**config.mk**
```make
export PLATFORM = ihp-sg13g2
export DESIGN_NAME = rv_cycle_sequencer
export DESIGN_NICKNAME = d
export VERILOG_FILES = /design/src/rtl/rv_cycle_sequencer.sv
export SDC_FILE = /design/constraint.sdc
export NUM_CORES = 1
export LEC_CHECK = 0
export BUFFER_PORTS_ARGS = -buffer_cell sg13g2_buf_1
export CAP_MARGIN = 20
export CORE_MARGIN = 20
export CORE_UTILIZATION = 35
export CTS_CLUSTER_SIZE = 4
export DETAILED_ROUTE_END_ITERATION = 8
export PLACE_DENSITY = 0.59
export SLEW_MARGIN = 20
export SYNTH_ARGS = -nofsm -noshare
export SYNTH_HDL_FRONTEND = slang
export SYNTH_SLANG_ARGS = --single-unit
```
**constraint.sdc**
```tcl
create_clock -name clk -period 1.2 [get_ports clk]
set_input_delay 0.24 -clock clk [delete_from_list [all_inputs] [get_ports clk]]
set_output_delay 0.24 -clock clk [all_outputs]
set_load 0.02 [all_outputs]
```
**src/rtl/rv_cycle_sequencer.sv**
```systemverilog
// Instruction phase sequencer: steps T through the phases of each instruction, stretches
// phases on slow memory, and supports halt, debug single-step and bus-timeout error states.
module rv_cycle_sequencer #(
  parameter int T_WIDTH   = 3,
  parameter int T_MAX     = 7,
  parameter int CNT_WIDTH = 32,
  parameter int TIMEOUT   = 16
) (
  input  logic                 clk,
  input  logic                 rst,
  input  logic                 T_rst,
  input  logic                 mem_req,
  input  logic                 mem_ready,
  input  logic                 hlt_req,
  input  logic                 resume,
  input  logic                 step_en,
  input  logic                 step_go,
  output logic [T_WIDTH-1:0]   T,
  output logic                 phase_en,
  output logic                 instr_done,
  output logic                 stalled,
  output logic                 halted,
  output logic                 bus_err,
  output logic [CNT_WIDTH-1:0] instret
);

  localparam int WC_W = (TIMEOUT > 1) ? $clog2(TIMEOUT) : 1;

  typedef enum logic [2:0] {S_RUN, S_WAIT, S_HALT, S_STEP, S_ERR} state_t;

  state_t               state_q, state_d;
  logic [T_WIDTH-1:0]   t_q, t_d;
  logic [WC_W-1:0]      wcnt_q, wcnt_d;
  logic [CNT_WIDTH-1:0] instret_q, instret_d;
  logic                 stalled_q, halted_q, bus_err_q;
  logic                 last_phase;
  logic                 timeout_hit;

  always_comb begin
    last_phase  = (t_q == T_WIDTH'(T_MAX)) || T_rst;
    timeout_hit = (wcnt_q == WC_W'(TIMEOUT - 1));

    // Only RUN and WAIT can advance; the parked states ignore the memory handshake.
    phase_en = 1'b0;
    case (state_q)
      S_RUN:   phase_en = !(mem_req && !mem_ready);
      S_WAIT:  phase_en = mem_ready;
      default: phase_en = 1'b0;
    endcase
    instr_done = phase_en && last_phase;

    state_d   = state_q;
    t_d       = t_q;
    wcnt_d    = wcnt_q;
    instret_d = instret_q;

    if (phase_en) begin
      wcnt_d = '0;
      if (instr_done) begin
        t_d       = '0;
        instret_d = instret_q + 1'b1;
        if (hlt_req)      state_d = S_HALT;
        else if (step_en) state_d = S_STEP;
        else              state_d = S_RUN;
      end else begin
        t_d     = t_q + 1'b1;
        state_d = S_RUN;
      end
    end else begin
      case (state_q)
        S_RUN: begin
          state_d = S_WAIT;
          wcnt_d  = '0;
        end
        S_WAIT: begin
          if (timeout_hit) begin
            state_d = S_ERR;
            t_d     = '0;
            wcnt_d  = '0;
          end else begin
            wcnt_d = wcnt_q + 1'b1;
          end
        end
        S_HALT: begin
          if (resume) state_d = step_en ? S_STEP : S_RUN;
        end
        S_STEP: begin
          if (hlt_req)                 state_d = S_HALT;
          else if (!step_en || step_go) state_d = S_RUN;
        end
        S_ERR: begin
          if (resume) state_d = S_RUN;
        end
        default: state_d = S_RUN;
      endcase
    end
  end

  always_ff @(posedge clk or negedge rst) begin
    if (!rst) begin
      state_q   <= S_RUN;
      t_q       <= '0;
      wcnt_q    <= '0;
      instret_q <= '0;
      stalled_q <= 1'b0;
      halted_q  <= 1'b0;
      bus_err_q <= 1'b0;
    end else begin
      state_q   <= state_d;
      t_q       <= t_d;
      wcnt_q    <= wcnt_d;
      instret_q <= instret_d;
      stalled_q <= (state_d == S_WAIT);
      halted_q  <= (state_d == S_HALT);
      bus_err_q <= (state_d == S_ERR);
    end
  end

  assign T       = t_q;
  assign instret = instret_q;
  assign stalled = stalled_q;
  assign halted  = halted_q;
  assign bus_err = bus_err_q;

endmodule

```
Yosys cells after proc, flatten, opt, wreduce, memory -nomap -nowiden --
Cells that the tools add are included.
Word-level totals: output and inout bits 40, memories kept 0, bits in writable memories 0, latch bits 0, register bits after elaboration 45, input port bits 9, bits in read-only memories 0
Cells by class: add/sub/neg operators 3, muxes and demuxes 18, div/mod/pow operators 0, bitwise gates (word level) 0, multipliers 0, equal/unequal tests 9, reduce and logical (&&, ||, !) cells 13, shift-type cells 0, $lt $le $gt $ge 0
Operators with widths (number):
- 2-to-1 mux 3 bit | 11
- adder 32 x 1 -> 32 bit (second input constant) | 1
- case mux 3 bit (5 select lines) | 1
- equality test 3 x 2 -> 1 bit (second input constant) | 3
- equality test 3 bit (second input constant) | 3
- 2-to-1 mux 4 bit | 2
- case mux 4 bit (2 select lines) | 1
- equality test 3 x 1 -> 1 bit (second input constant) | 2
- adder 4 x 1 -> 4 bit (second input constant) | 1
- equality test 4 bit (second input constant) | 1
- 2-to-1 mux 2 bit | 2
- AND reduction 2 bit | 2
- nonzero test 2 bit | 2
- adder 3 x 1 -> 3 bit (second input constant) | 1
- logical NOT 1 bit | 3
- logical NOT 3 bit | 1
- nonzero test 3 bit | 1
- logical AND 1 bit | 2
- logical OR 1 bit | 2
- case mux 1 bit (2 select lines) | 1

Logic depth before layout (Yosys ltp) --
Gate-level depths: netlist of run 1.
word-level depth 8, depth in mapped cells 7, depth with buffers taken out 6

Worst setup path after synthesis of run 1 --
Ideal clock, no wire load.
kind register -> register, start reg instret_q[8] (netlist: instret[8]), end reg instret_q[27] (netlist: instret[27]), setup slack -46 ps, library setup time 129 ps, buffers on the path 1, data arrival time 1118 ps, required time 1071 ps, cell stages (with the launch flop) 7, cells stage by stage dfrbpq_1 > and4_1 > and4_1 > nand2_2 > buf_4 > nor4_2 > xnor2_1
Between the ends: longest elaborated chain between the ends 1
RTL lines:
- start: declaration | RTL line 34 | logic [CNT_WIDTH-1:0] instret_q, instret_d;
- start signal: assignment | RTL line 112 | instret_q <= instret_d;
- adder 32 x 1 -> 32 bit | RTL line 61 | instret_d = instret_q + 1'b1;
No other way between the ends. A chain may end at the register's enable or synchronous reset.

Worst setup path after layout of run 1 --
start reg state_q[0], end out instr_done
Between the ends: longest elaborated chain between the ends 3
RTL lines:
- start: declaration | RTL line 31 | state_t state_q, state_d;
- start signal: assignment | RTL line 109 | state_q <= state_d;
- equality test 3 x 1 -> 1 bit / logical NOT 3 bit (equally long branches) | RTL line 45 | case (state_q)
- case mux 1 bit (2 select lines) (*) | RTL line 45
- logical AND 1 bit (*) | RTL line 50 | instr_done = phase_en && last_phase;
- end: declaration | RTL line 20 | output logic instr_done,
Every way passes the cells marked *; elsewhere a longest branch is shown, timed or not.

==> results of run 1 <==
layer usage:
layer   vias to the layer above  share of wire
Metal1                      996              -
Metal5                        -              0
Metal4                        0         0.0031
Metal3                        8           0.41
Metal2                      792           0.59
per-stage QoR:
step                hold slack, ps  worst slack, ps
floorplan                      280            -12.5
finish                         251            -9.19
global placement               275             12.2
detailed placement             273            -12.5
global route                   266            -67.8
CTS                            239            -19.7
flip-flops by register name, indices dropped and copies added (netlist names):
name,count
halted,1
state_q,2
bus_err,1
stalled,1
instret,32
wcnt_q,4
T,3
logic make-up (layout without fill, tap and decap cells):
logic type | count (synthesis) | after routing | synth area share
xor+xnor | 33 | 33 | 0.124
simple gates | 89 | 89 | 0.225
buf+inv | 19 | 138 | 0.0335
compound gates | 22 | 22 | 0.0570
flops | 44 | 44 | 0.560
layout make-up:
| type | count | share of cell area |
|---|---|---|
| Multi-Input combinational cell | 144 | 0.330 |
| Timing Repair Buffer | 108 | 0.187 |
| Clock inverter | 4 | 0.00435 |
| Sequential cell | 44 | 0.433 |
| Inverter | 14 | 0.0152 |
| Clock buffer | 12 | 0.0304 |
synthesized netlist by cell type (5+ instances only):
cell type / n / area [sq um]
sg13g2_a21oi_1: 6 / 54.4
sg13g2_dfrbpq_1: 44 / 2160
sg13g2_inv_1: 14 / 76.2
sg13g2_nand2_1: 16 / 116
sg13g2_nand3_1: 14 / 127
sg13g2_nand4_1: 12 / 131
sg13g2_nor2_1: 5 / 36.3
sg13g2_nor3_1: 13 / 118
sg13g2_o21ai_1: 11 / 99.8
sg13g2_xnor2_1: 20 / 290
sg13g2_xor2_1: 13 / 189
worst max path at each step:
stage | startpoint | to | cells past startpoint | slack, ps
3_3_place_gp | mem_req | instret[4] | 7 | 10
6_report | state_q[0] | instr_done | 4 | -9
3_5_place_dp | mem_req | instret[4] | 7 | -10
2_1_floorplan | instret[1] | instret[27] | 6 | -10
5_1_grt | T[2] | instr_done | 4 | -70
4_1_cts | T[1] | instr_done | 4 | -20
where the power goes:
| part | switching (uW) | internal, uW |
|---|---|---|
| Combinational | 393 | 297 |
| Sequential | 105 | 2270 |
| Clock | 338 | 314 |
worst max-delay path, delay by kind of cell (launching register included):
kind | cells | cell delay (ps)
compound gates | 1 | 180
flops | 1 | 190
simple gates | 1 | 130
buf+inv | 2 | 240
timing repair:
action,in CTS,in global routing
pin swaps,5,12
endpoints found under the setup margin,3,23
setup buffers,2,7
resized for setup,3,26
cells in the final DEF (no fill, tap or decap), drive strengths merged:
cell and n:
nor4 6, dfrbpq 44, xnor2 20, nor2b 3
nor3 14, and3 1, nand2b 3, buf 120
o21ai 11, or2 4, xor2 13, nand3b 2
a21oi 6, inv 18, nand4 12, nor2 5
nand3 14, a221oi 2, a21o 2, and4 4
a22oi 1, nand2 17, and2 4
==> reports/results.md, run 1 <==
- **initial antenna violation count** 0
- **crit path setup slack, layout** -9.19 ps
- **Hold/Removal Path Class** input pin to flop
- **share of the clock period used by the worst path after layout** 1.01
- **max-cap check violation count** 0
- **minimum clock period** 1210 ps
- **number of failing setup endpoints in the final timing report** 1
- **critical hold path startpoint** resume
- **Worst slew margin** 0.879
- **number of hold buffers added after CTS** 0
- **1st-pass router iterations** 4
- **worst r2r path cells** 7
- **sum of Metal3 wire segment lengths after detailed routing** 3090 um
- **post-route Metal2 wirelength** 4390 um
- **RSZ-0062 raised after global routing** yes
- **initial core utilization** 0.360
- **IR drop worst, VDD** 0.0103 V
- **drt drc** 0
- **area of combinational cells with multiple inputs** 1650 sq um
- **Design Power** 3720 uW
- **Diodes inserted** 0
- **die width** 145 um
- **final worst clock skew** 9.91 ps
- **buffer depth of the longest clock path** 2
- **H-tree depth** 3
- **Post-Synthesis Cells** 207
- **average wire length per cell after detail routing** 23.0 um
- **count of nets left with antenna violations after detail routing** 0
- **Pwr per Cell Area** 742 nW/um^2
- **Inst Count DP** 301
- **Sequential cell area** 2170 sq um
- **total number of tap cells** 0
- **global routing usage on Metal2** 0.135
- **Mapped Area** 3850 sq um
- **standard-cell row count** 27
- **reported leakage power** 0.377 uW
- **sequential fraction of the synthesis area** 0.560
- **Metal4 routing resource usage after global routing** 0
- **share of cells above drive strength 1** 0.156
- **vias after detailed routing** 1796
- **reg-to-reg endpoint** instret[4]
- **global-route wire length before repair** 11900 um
- **# fillers** 642
- **final number of max-transition violations** 0
- **Detailed Place HPWL** 5920 um
- **post-route cell area** 5010 sq um
- **GRT Util Overall** 0.0510
- **worst hold path endpoint** bus_err
- **number of synthesized register bits** 44
- **Max Fclk** 0.827 GHz
- **standard cell core area** 10700 sq um
- **cell count of the worst hold path** 4
- **Post-Route WL** 7510 um
- **IO Port Bufs** 48
- **required arrival time at the worst endpoint** 960 ps
- **result of the run** finished with violations
- **top-level port count** 49
- **Root Buffer Master** sg13g2_buf_4
- **max-fanout violation count** 0
- **largest net degree at the start of global routing** 9
- **yosys warns** 1
- **global route total overflow** 0
- **vias per inst** 5.51
- **clock slew at reported path FFs** 50 ps
- **critical path type** flop to output pin
- **final setup TNS** -9.19 ps
- **Clock Sinks** 44
- **Post-Syn Nets** 216
- **final-report hold violation count** 0
- **endpoint class of the critical path** output pin
- **TritonCTS Buffers** 9
- **count of cell types in the netlist** 28
- **vertical die dimension** 145 um
- **clock tree from TritonCTS** done
- **Avg Synthesized Cell Area** 18.6 sq um
- **main flop type after synthesis** sg13g2_dfrbpq_1
- **Data arrival, critical path** 970 ps
- **violated checks** negative setup slack
- **number of global-route vias before repair** 1868
- **Metal4 layer wire length in the routed design** 23 um
- **highest fanout seen on the critical path** 3
- **clock latency on the worst-skew pair** 240 ps
- **utilization after layout** 0.469
- **delay of the slowest cell on the worst path** 190 ps
- **cell chain of the critical path** or2_1 -> a221oi_1 -> buf_4 -> buf_8
- **1st-iter DRT viols** 52
- **flop2flop setup slack** 0 ps
- **area growth from synthesis to layout** 30.2%
- **cell at the slowest stage of the critical path** sg13g2_dfrbpq_2
- **most utilized layer in the global route result** Metal2
- **transition at the pin with the smallest max-transition slack** 303 ps
- **Final GP Congestion** 0.525
- **Die Area** 21000 sq um
- **net total in the final layout** 330
- **Critical R2R Launch** state_q[0]
- **number of standard cells in the layout, taps in and fillers out** 326
- **post-detailed-placement cell area** 4590 sq um
- **Critical Path Start Type** flop
- **Metal3 track demand over resource in global routing** 0.0759
No activity file was read; power rests on OpenSTA's default activity.
==> run 2: changes to the inputs <==
--- a/config.mk
+++ b/config.mk
@@ -12,6 +12,7 @@
 export CTS_CLUSTER_SIZE = 4
 export DETAILED_ROUTE_END_ITERATION = 8
 export PLACE_DENSITY = 0.59
+export RECOVER_POWER = 100
 export SLEW_MARGIN = 20
 export SYNTH_ARGS = -nofsm -noshare
 export SYNTH_HDL_FRONTEND = slang
==> reports/results.md, run 2 (synthesis gave the netlist of run 1 again) <==
- **count of nets left with antenna violations after detail routing** 0
- **initial antenna violation count** 0
- **die width** 145 um
- **cell chain of the critical path** or2_1 -> a221oi_1 -> buf_4 -> buf_8
- **utilization after layout** 0.467
- **delay of the slowest cell on the worst path** 190 ps
- **flop2flop setup slack** 0 ps
- **number of failing setup endpoints in the final timing report** 1
- **Detailed Place HPWL** 5920 um
- **total number of tap cells** 0
- **Sequential cell area** 2170 sq um
- **global-route wire length before repair** 11900 um
- **clock latency on the worst-skew pair** 240 ps
- **Clock Sinks** 44
- **IR drop worst, VDD** 0.0103 V
- **H-tree depth** 3
- **largest net degree at the start of global routing** 9
- **minimum clock period** 1210 ps
- **net total in the final layout** 330
- **drt drc** 0
- **vias after detailed routing** 1799
- **result of the run** finished with violations
- **Data arrival, critical path** 970 ps
- **area growth from synthesis to layout** 29.5%
- **leading cell type in the layout, fill and taps excluded** sg13g2_buf_1
- **max-cap check violation count** 0
- **transition at the pin with the smallest max-transition slack** 303 ps
- **average wire length per cell after detail routing** 23.0 um
- **standard-cell row count** 27
- **standard cell core area** 10700 sq um
- **top-level port count** 49
- **Root Buffer Master** sg13g2_buf_4
- **WP buf/inv** 2
- **endpoint class of the critical path** output pin
- **critical path type** flop to output pin
- **1st-iter DRT viols** 48
- **share of cells above drive strength 1** 0.147
- **final worst clock skew** 9.90 ps
- **top library cells by usage in the layout, fill and taps aside** 96 x sg13g2_buf_1, 37 x sg13g2_dfrbpq_1, 20 x sg13g2_xnor2_1
- **Worst slew margin** 0.879
- **Design Power** 3710 uW
- **top cell family by delay on the critical path** buffers and inverters
- **final number of max-transition violations** 0
- **Diodes inserted** 0
- **Die Area** 21000 sq um
- **highest fanout seen on the critical path** 3
- **Post-Route WL** 7510 um
- **max FFs per register** 32
- **share of the clock period used by the worst path after layout** 1.01
- **RSZ-0062 raised after global routing** yes
- **Hold/Removal Path Class** input pin to flop
- **Pwr per Cell Area** 744 nW/um^2
- **initial core utilization** 0.360
- **buffer depth of the longest clock path** 2
- **Max Fclk** 0.827 GHz
- **required arrival time at the worst endpoint** 960 ps
- **TritonCTS Buffers** 9
- **area of combinational cells with multiple inputs** 1650 sq um
- **number of global-route vias before repair** 1868
- **clock slew at reported path FFs** 50 ps
- **cell at the slowest stage of the critical path** sg13g2_dfrbpq_2
- **GRT Util Overall** 0.0510
- **clock tree from TritonCTS** done
- **final-report hold violation count** 0
- **global route total overflow** 0
- **1st-pass router iterations** 4
- **max-fanout violation count** 0
- **vias per inst** 5.52
- **crit path setup slack, layout** -9.23 ps
- **IO Port Bufs** 48
- **reported leakage power** 0.378 uW
- **vertical die dimension** 145 um
- **# fillers** 643
- **Final GP Congestion** 0.525
- **violated checks** negative setup slack
- **Critical Path Start Type** flop
[run 2: worst paths after layout]
kind	start	to	cells past startpoint
min reg2reg	instret[31]	instret[31]	1
max reg2reg	state_q[0]	instret[4]	7
max	state_q[0]	instr_done	4
max in group asynchronous	rst	instret[21]	3
min in group asynchronous	rst	instret[30]	1
min	resume	bus_err	4
[run 2: per-stage QoR]
step	cell area, sq um	hold WS [ps]	setup WS, ps	TNS [ps]	cells
finish	4980	251	-9.23	-9.23	326
global route	4980	266	-67.7	-541	326
CTS	4800	239	-19.7	-34.1	319
detailed placement	4590	273	-12.5	-14.5	301
global placement	4590	275	12.2	0	301
floorplan	3860	280	-12.5	-12.5	207
[run 2: cell type report]
cell class,instances,share of cell area
sequential,44,0.435
timing repair buffer,108,0.183
inverter,14,0.0153
clock inverter,4,0.00437
clock buffer,12,0.0306
multi-input combinational,144,0.332
[run 2: per-layer routing]
layer	vias up	routed length (um)	track usage
Metal1	998	-	-
Metal3	6	3090	0.0759
Metal2	795	4400	0.135
Metal5	-	0	0
Metal4	0	12	0
[run 2: worst register-to-register path, stage by stage (launching register included)]
cell and delay [ps]:
sg13g2_dfrbpq_2 190, sg13g2_or2_1 130, sg13g2_a221oi_1 180, sg13g2_buf_4 160, sg13g2_buf_4 110, sg13g2_and2_2 120
sg13g2_nand3_1 90, sg13g2_xnor2_1 100
[run 2: repair_timing]
action,in CTS,in global routing
resized for setup,3,26
hold buffers,0,0
pin swaps,5,12
setup endpoints to repair,3,23
setup buffers,2,7
[run 2: report_power, final]
part	switching [uW]	internal [uW]
registers	105	2270
clock network	337	314
logic	392	293
==> run 3: changes to the inputs <==
--- a/config.mk
+++ b/config.mk
@@ -11,7 +11,7 @@
 export CORE_UTILIZATION = 35
 export CTS_CLUSTER_SIZE = 4
 export DETAILED_ROUTE_END_ITERATION = 8
-export PLACE_DENSITY = 0.59
+export PLACE_DENSITY = 0.57
 export RECOVER_POWER = 100
 export SLEW_MARGIN = 20
 export SYNTH_ARGS = -nofsm -noshare
==> constraint.sdc (replaced) <==
create_clock -name clk -period 1.4 [get_ports clk]
set_input_delay 0.28 -clock clk [delete_from_list [all_inputs] [get_ports clk]]
set_output_delay 0.28 -clock clk [all_outputs]
set_load 0.02 [all_outputs]
==> reports/results.md, run 3 (synthesis gave the netlist of run 1 again) <==
- **Pwr per Cell Area** 675 nW/um^2
- **critical path type** flop to output pin
- **endpoint class of the critical path** output pin
- **standard cell core area** 10700 sq um
- **1st-pass router iterations** 4
- **Data arrival, critical path** 1020 ps
- **IR drop worst, VDD** 0.00683 V
- **result of the run** finished, final reports clean
- **Worst slew margin** 0.878
- **cell at the slowest stage of the critical path** sg13g2_dfrbpq_1
- **Post-Route WL** 7290 um
- **worst r2r path cells** 7
- **1st-iter DRT viols** 99
- **final hold slack** 277 ps
- **Max Fclk** 0.768 GHz
- **initial core utilization** 0.360
- **initial antenna violation count** 0
- **reported leakage power** 0.395 uW
- **required arrival time at the worst endpoint** 1120 ps
- **final worst clock skew** 6.04 ps
- **buffer depth of the longest clock path** 2
- **share of the clock period used by the worst path after layout** 0.930
- **die width** 145 um
- **clock tree from TritonCTS** done
- **H-tree depth** 3
- **final setup TNS** 0 ps
- **share of cells above drive strength 1** 0.0814
- **max-cap check violation count** 0
- **final number of max-transition violations** 0
- **worst setup slack after placement** 65.4 ps
- **Final GP Congestion** 0.547
- **global-route wire length before repair** 11700 um
- **highest fanout seen on the critical path** 7
- **Critical Path Start Type** flop
- **Detailed Place HPWL** 5620 um
- **# fillers** 668
- **top library cells by usage in the layout, fill and taps aside** 76 x sg13g2_buf_1, 42 x sg13g2_dfrbpq_1, 20 x sg13g2_xnor2_1
- **flop2flop setup slack** 110 ps
- **GRT Util Overall** 0.0490
- **TritonCTS Buffers** 9
- **endpoint of the most critical setup path** instr_done
- **crit path setup slack, layout** 97.5 ps
- **final-report hold violation count** 0
- **leading cell type in the layout, fill and taps excluded** sg13g2_buf_1
- **Critical R2R Launch** instret[0]
- **total number of tap cells** 0
- **delay of the slowest cell on the worst path** 240 ps
- **area growth from synthesis to layout** 19.0%
- **number of standard cells in the layout, taps in and fillers out** 295
- **count of nets left with antenna violations after detail routing** 0
- **cell chain of the critical path** nand3_1 -> a221oi_1 -> buf_4 -> buf_2
- **Die Area** 21000 sq um
- **clock slew at reported path FFs** 50 ps
- **standard-cell row count** 27
- **number of failing setup endpoints in the final timing report** 0
- **IO Port Bufs** 48
- **global route total overflow** 0
- **net total in the final layout** 302
- **drt drc** 0
- **number of global-route vias before repair** 1858
- **launch point of the worst path** T[0]
- **post-route cell area** 4580 sq um
- **average wire length per cell after detail routing** 24.7 um
- **top-level port count** 49
- **vias after detailed routing** 1738
- **vertical die dimension** 145 um
- **Hold/Removal Path Class** flop to flop
- **clock latency on the worst-skew pair** 230 ps
- **max-fanout violation count** 0
- **RSZ-0062 raised after global routing** yes
- **Clock Sinks** 44
- **largest net degree at the start of global routing** 9
- **max FFs per register** 32
- **post-detailed-placement cell area** 4390 sq um
- **Inst Count DP** 277
- **reg-to-reg endpoint** instret[24]
- **Root Buffer Master** sg13g2_buf_4
- **transition at the pin with the smallest max-transition slack** 307 ps
- **vias per inst** 5.89
- **Diodes inserted** 0
- **minimum clock period** 1300 ps
## run 3: what timing repair did
item,in CTS,in global routing
setup buffers,0,5
resized for setup,0,12
endpoints found under the setup margin,0,10
hold buffers,0,0
## run 3: layer usage
layer / global-route usage / routed length, um / vias up
Metal5: 0 / 0 / -
Metal4: 0 / 87 / 0
Metal3: 0.0810 / 3500 / 26
Metal2: 0.119 / 3710 / 786
Metal1: - / - / 926
## run 3: worst min path at each step
stage	start	endpoint	slack [ps]	cells after the start
after global routing	resume	bus_err	280	4
after detailed placement	instret[31]	instret[31]	270	1
final	instret[31]	instret[31]	280	1
after global placement	instret[31]	instret[31]	270	1
after floorplan	wcnt_q[1]	wcnt_q[1]	280	2
after CTS	resume	bus_err	270	4
## run 3: power breakdown
part / switching, uW / internal (uW) / total, uW
logic: 303 / 202 / 506
clock network: 288 / 245 / 533
registers: 118 / 1940 / 2060
total: 709 / 2390 / 3090
## run 3: critical path, delay by kind of cell (launching register included)
family | cells | cell delay, ps
buffers and inverters | 2 | 250
AO/OA/AOI/OAI | 1 | 170
AND/OR/NAND/NOR | 1 | 130
flip-flops | 1 | 240
## run 3: cell type report
class | instances | area (sq um) | area share
Timing Repair Buffer | 80 | 599 | 0.131
Clock buffer | 9 | 131 | 0.0285
Sequential cell | 44 | 2160 | 0.471
Inverter | 14 | 76.2 | 0.0166
Multi-Input combinational cell | 144 | 1590 | 0.348
Clock inverter | 4 | 21.8 | 0.00475
## run 3: metrics by stage
stage	total power, uW	utilization
CTS	3110	0.425
finish	3090	0.429
floorplan	2370	-
detailed placement	2580	0.411
global placement	2570	0.411
global route	3240	0.429
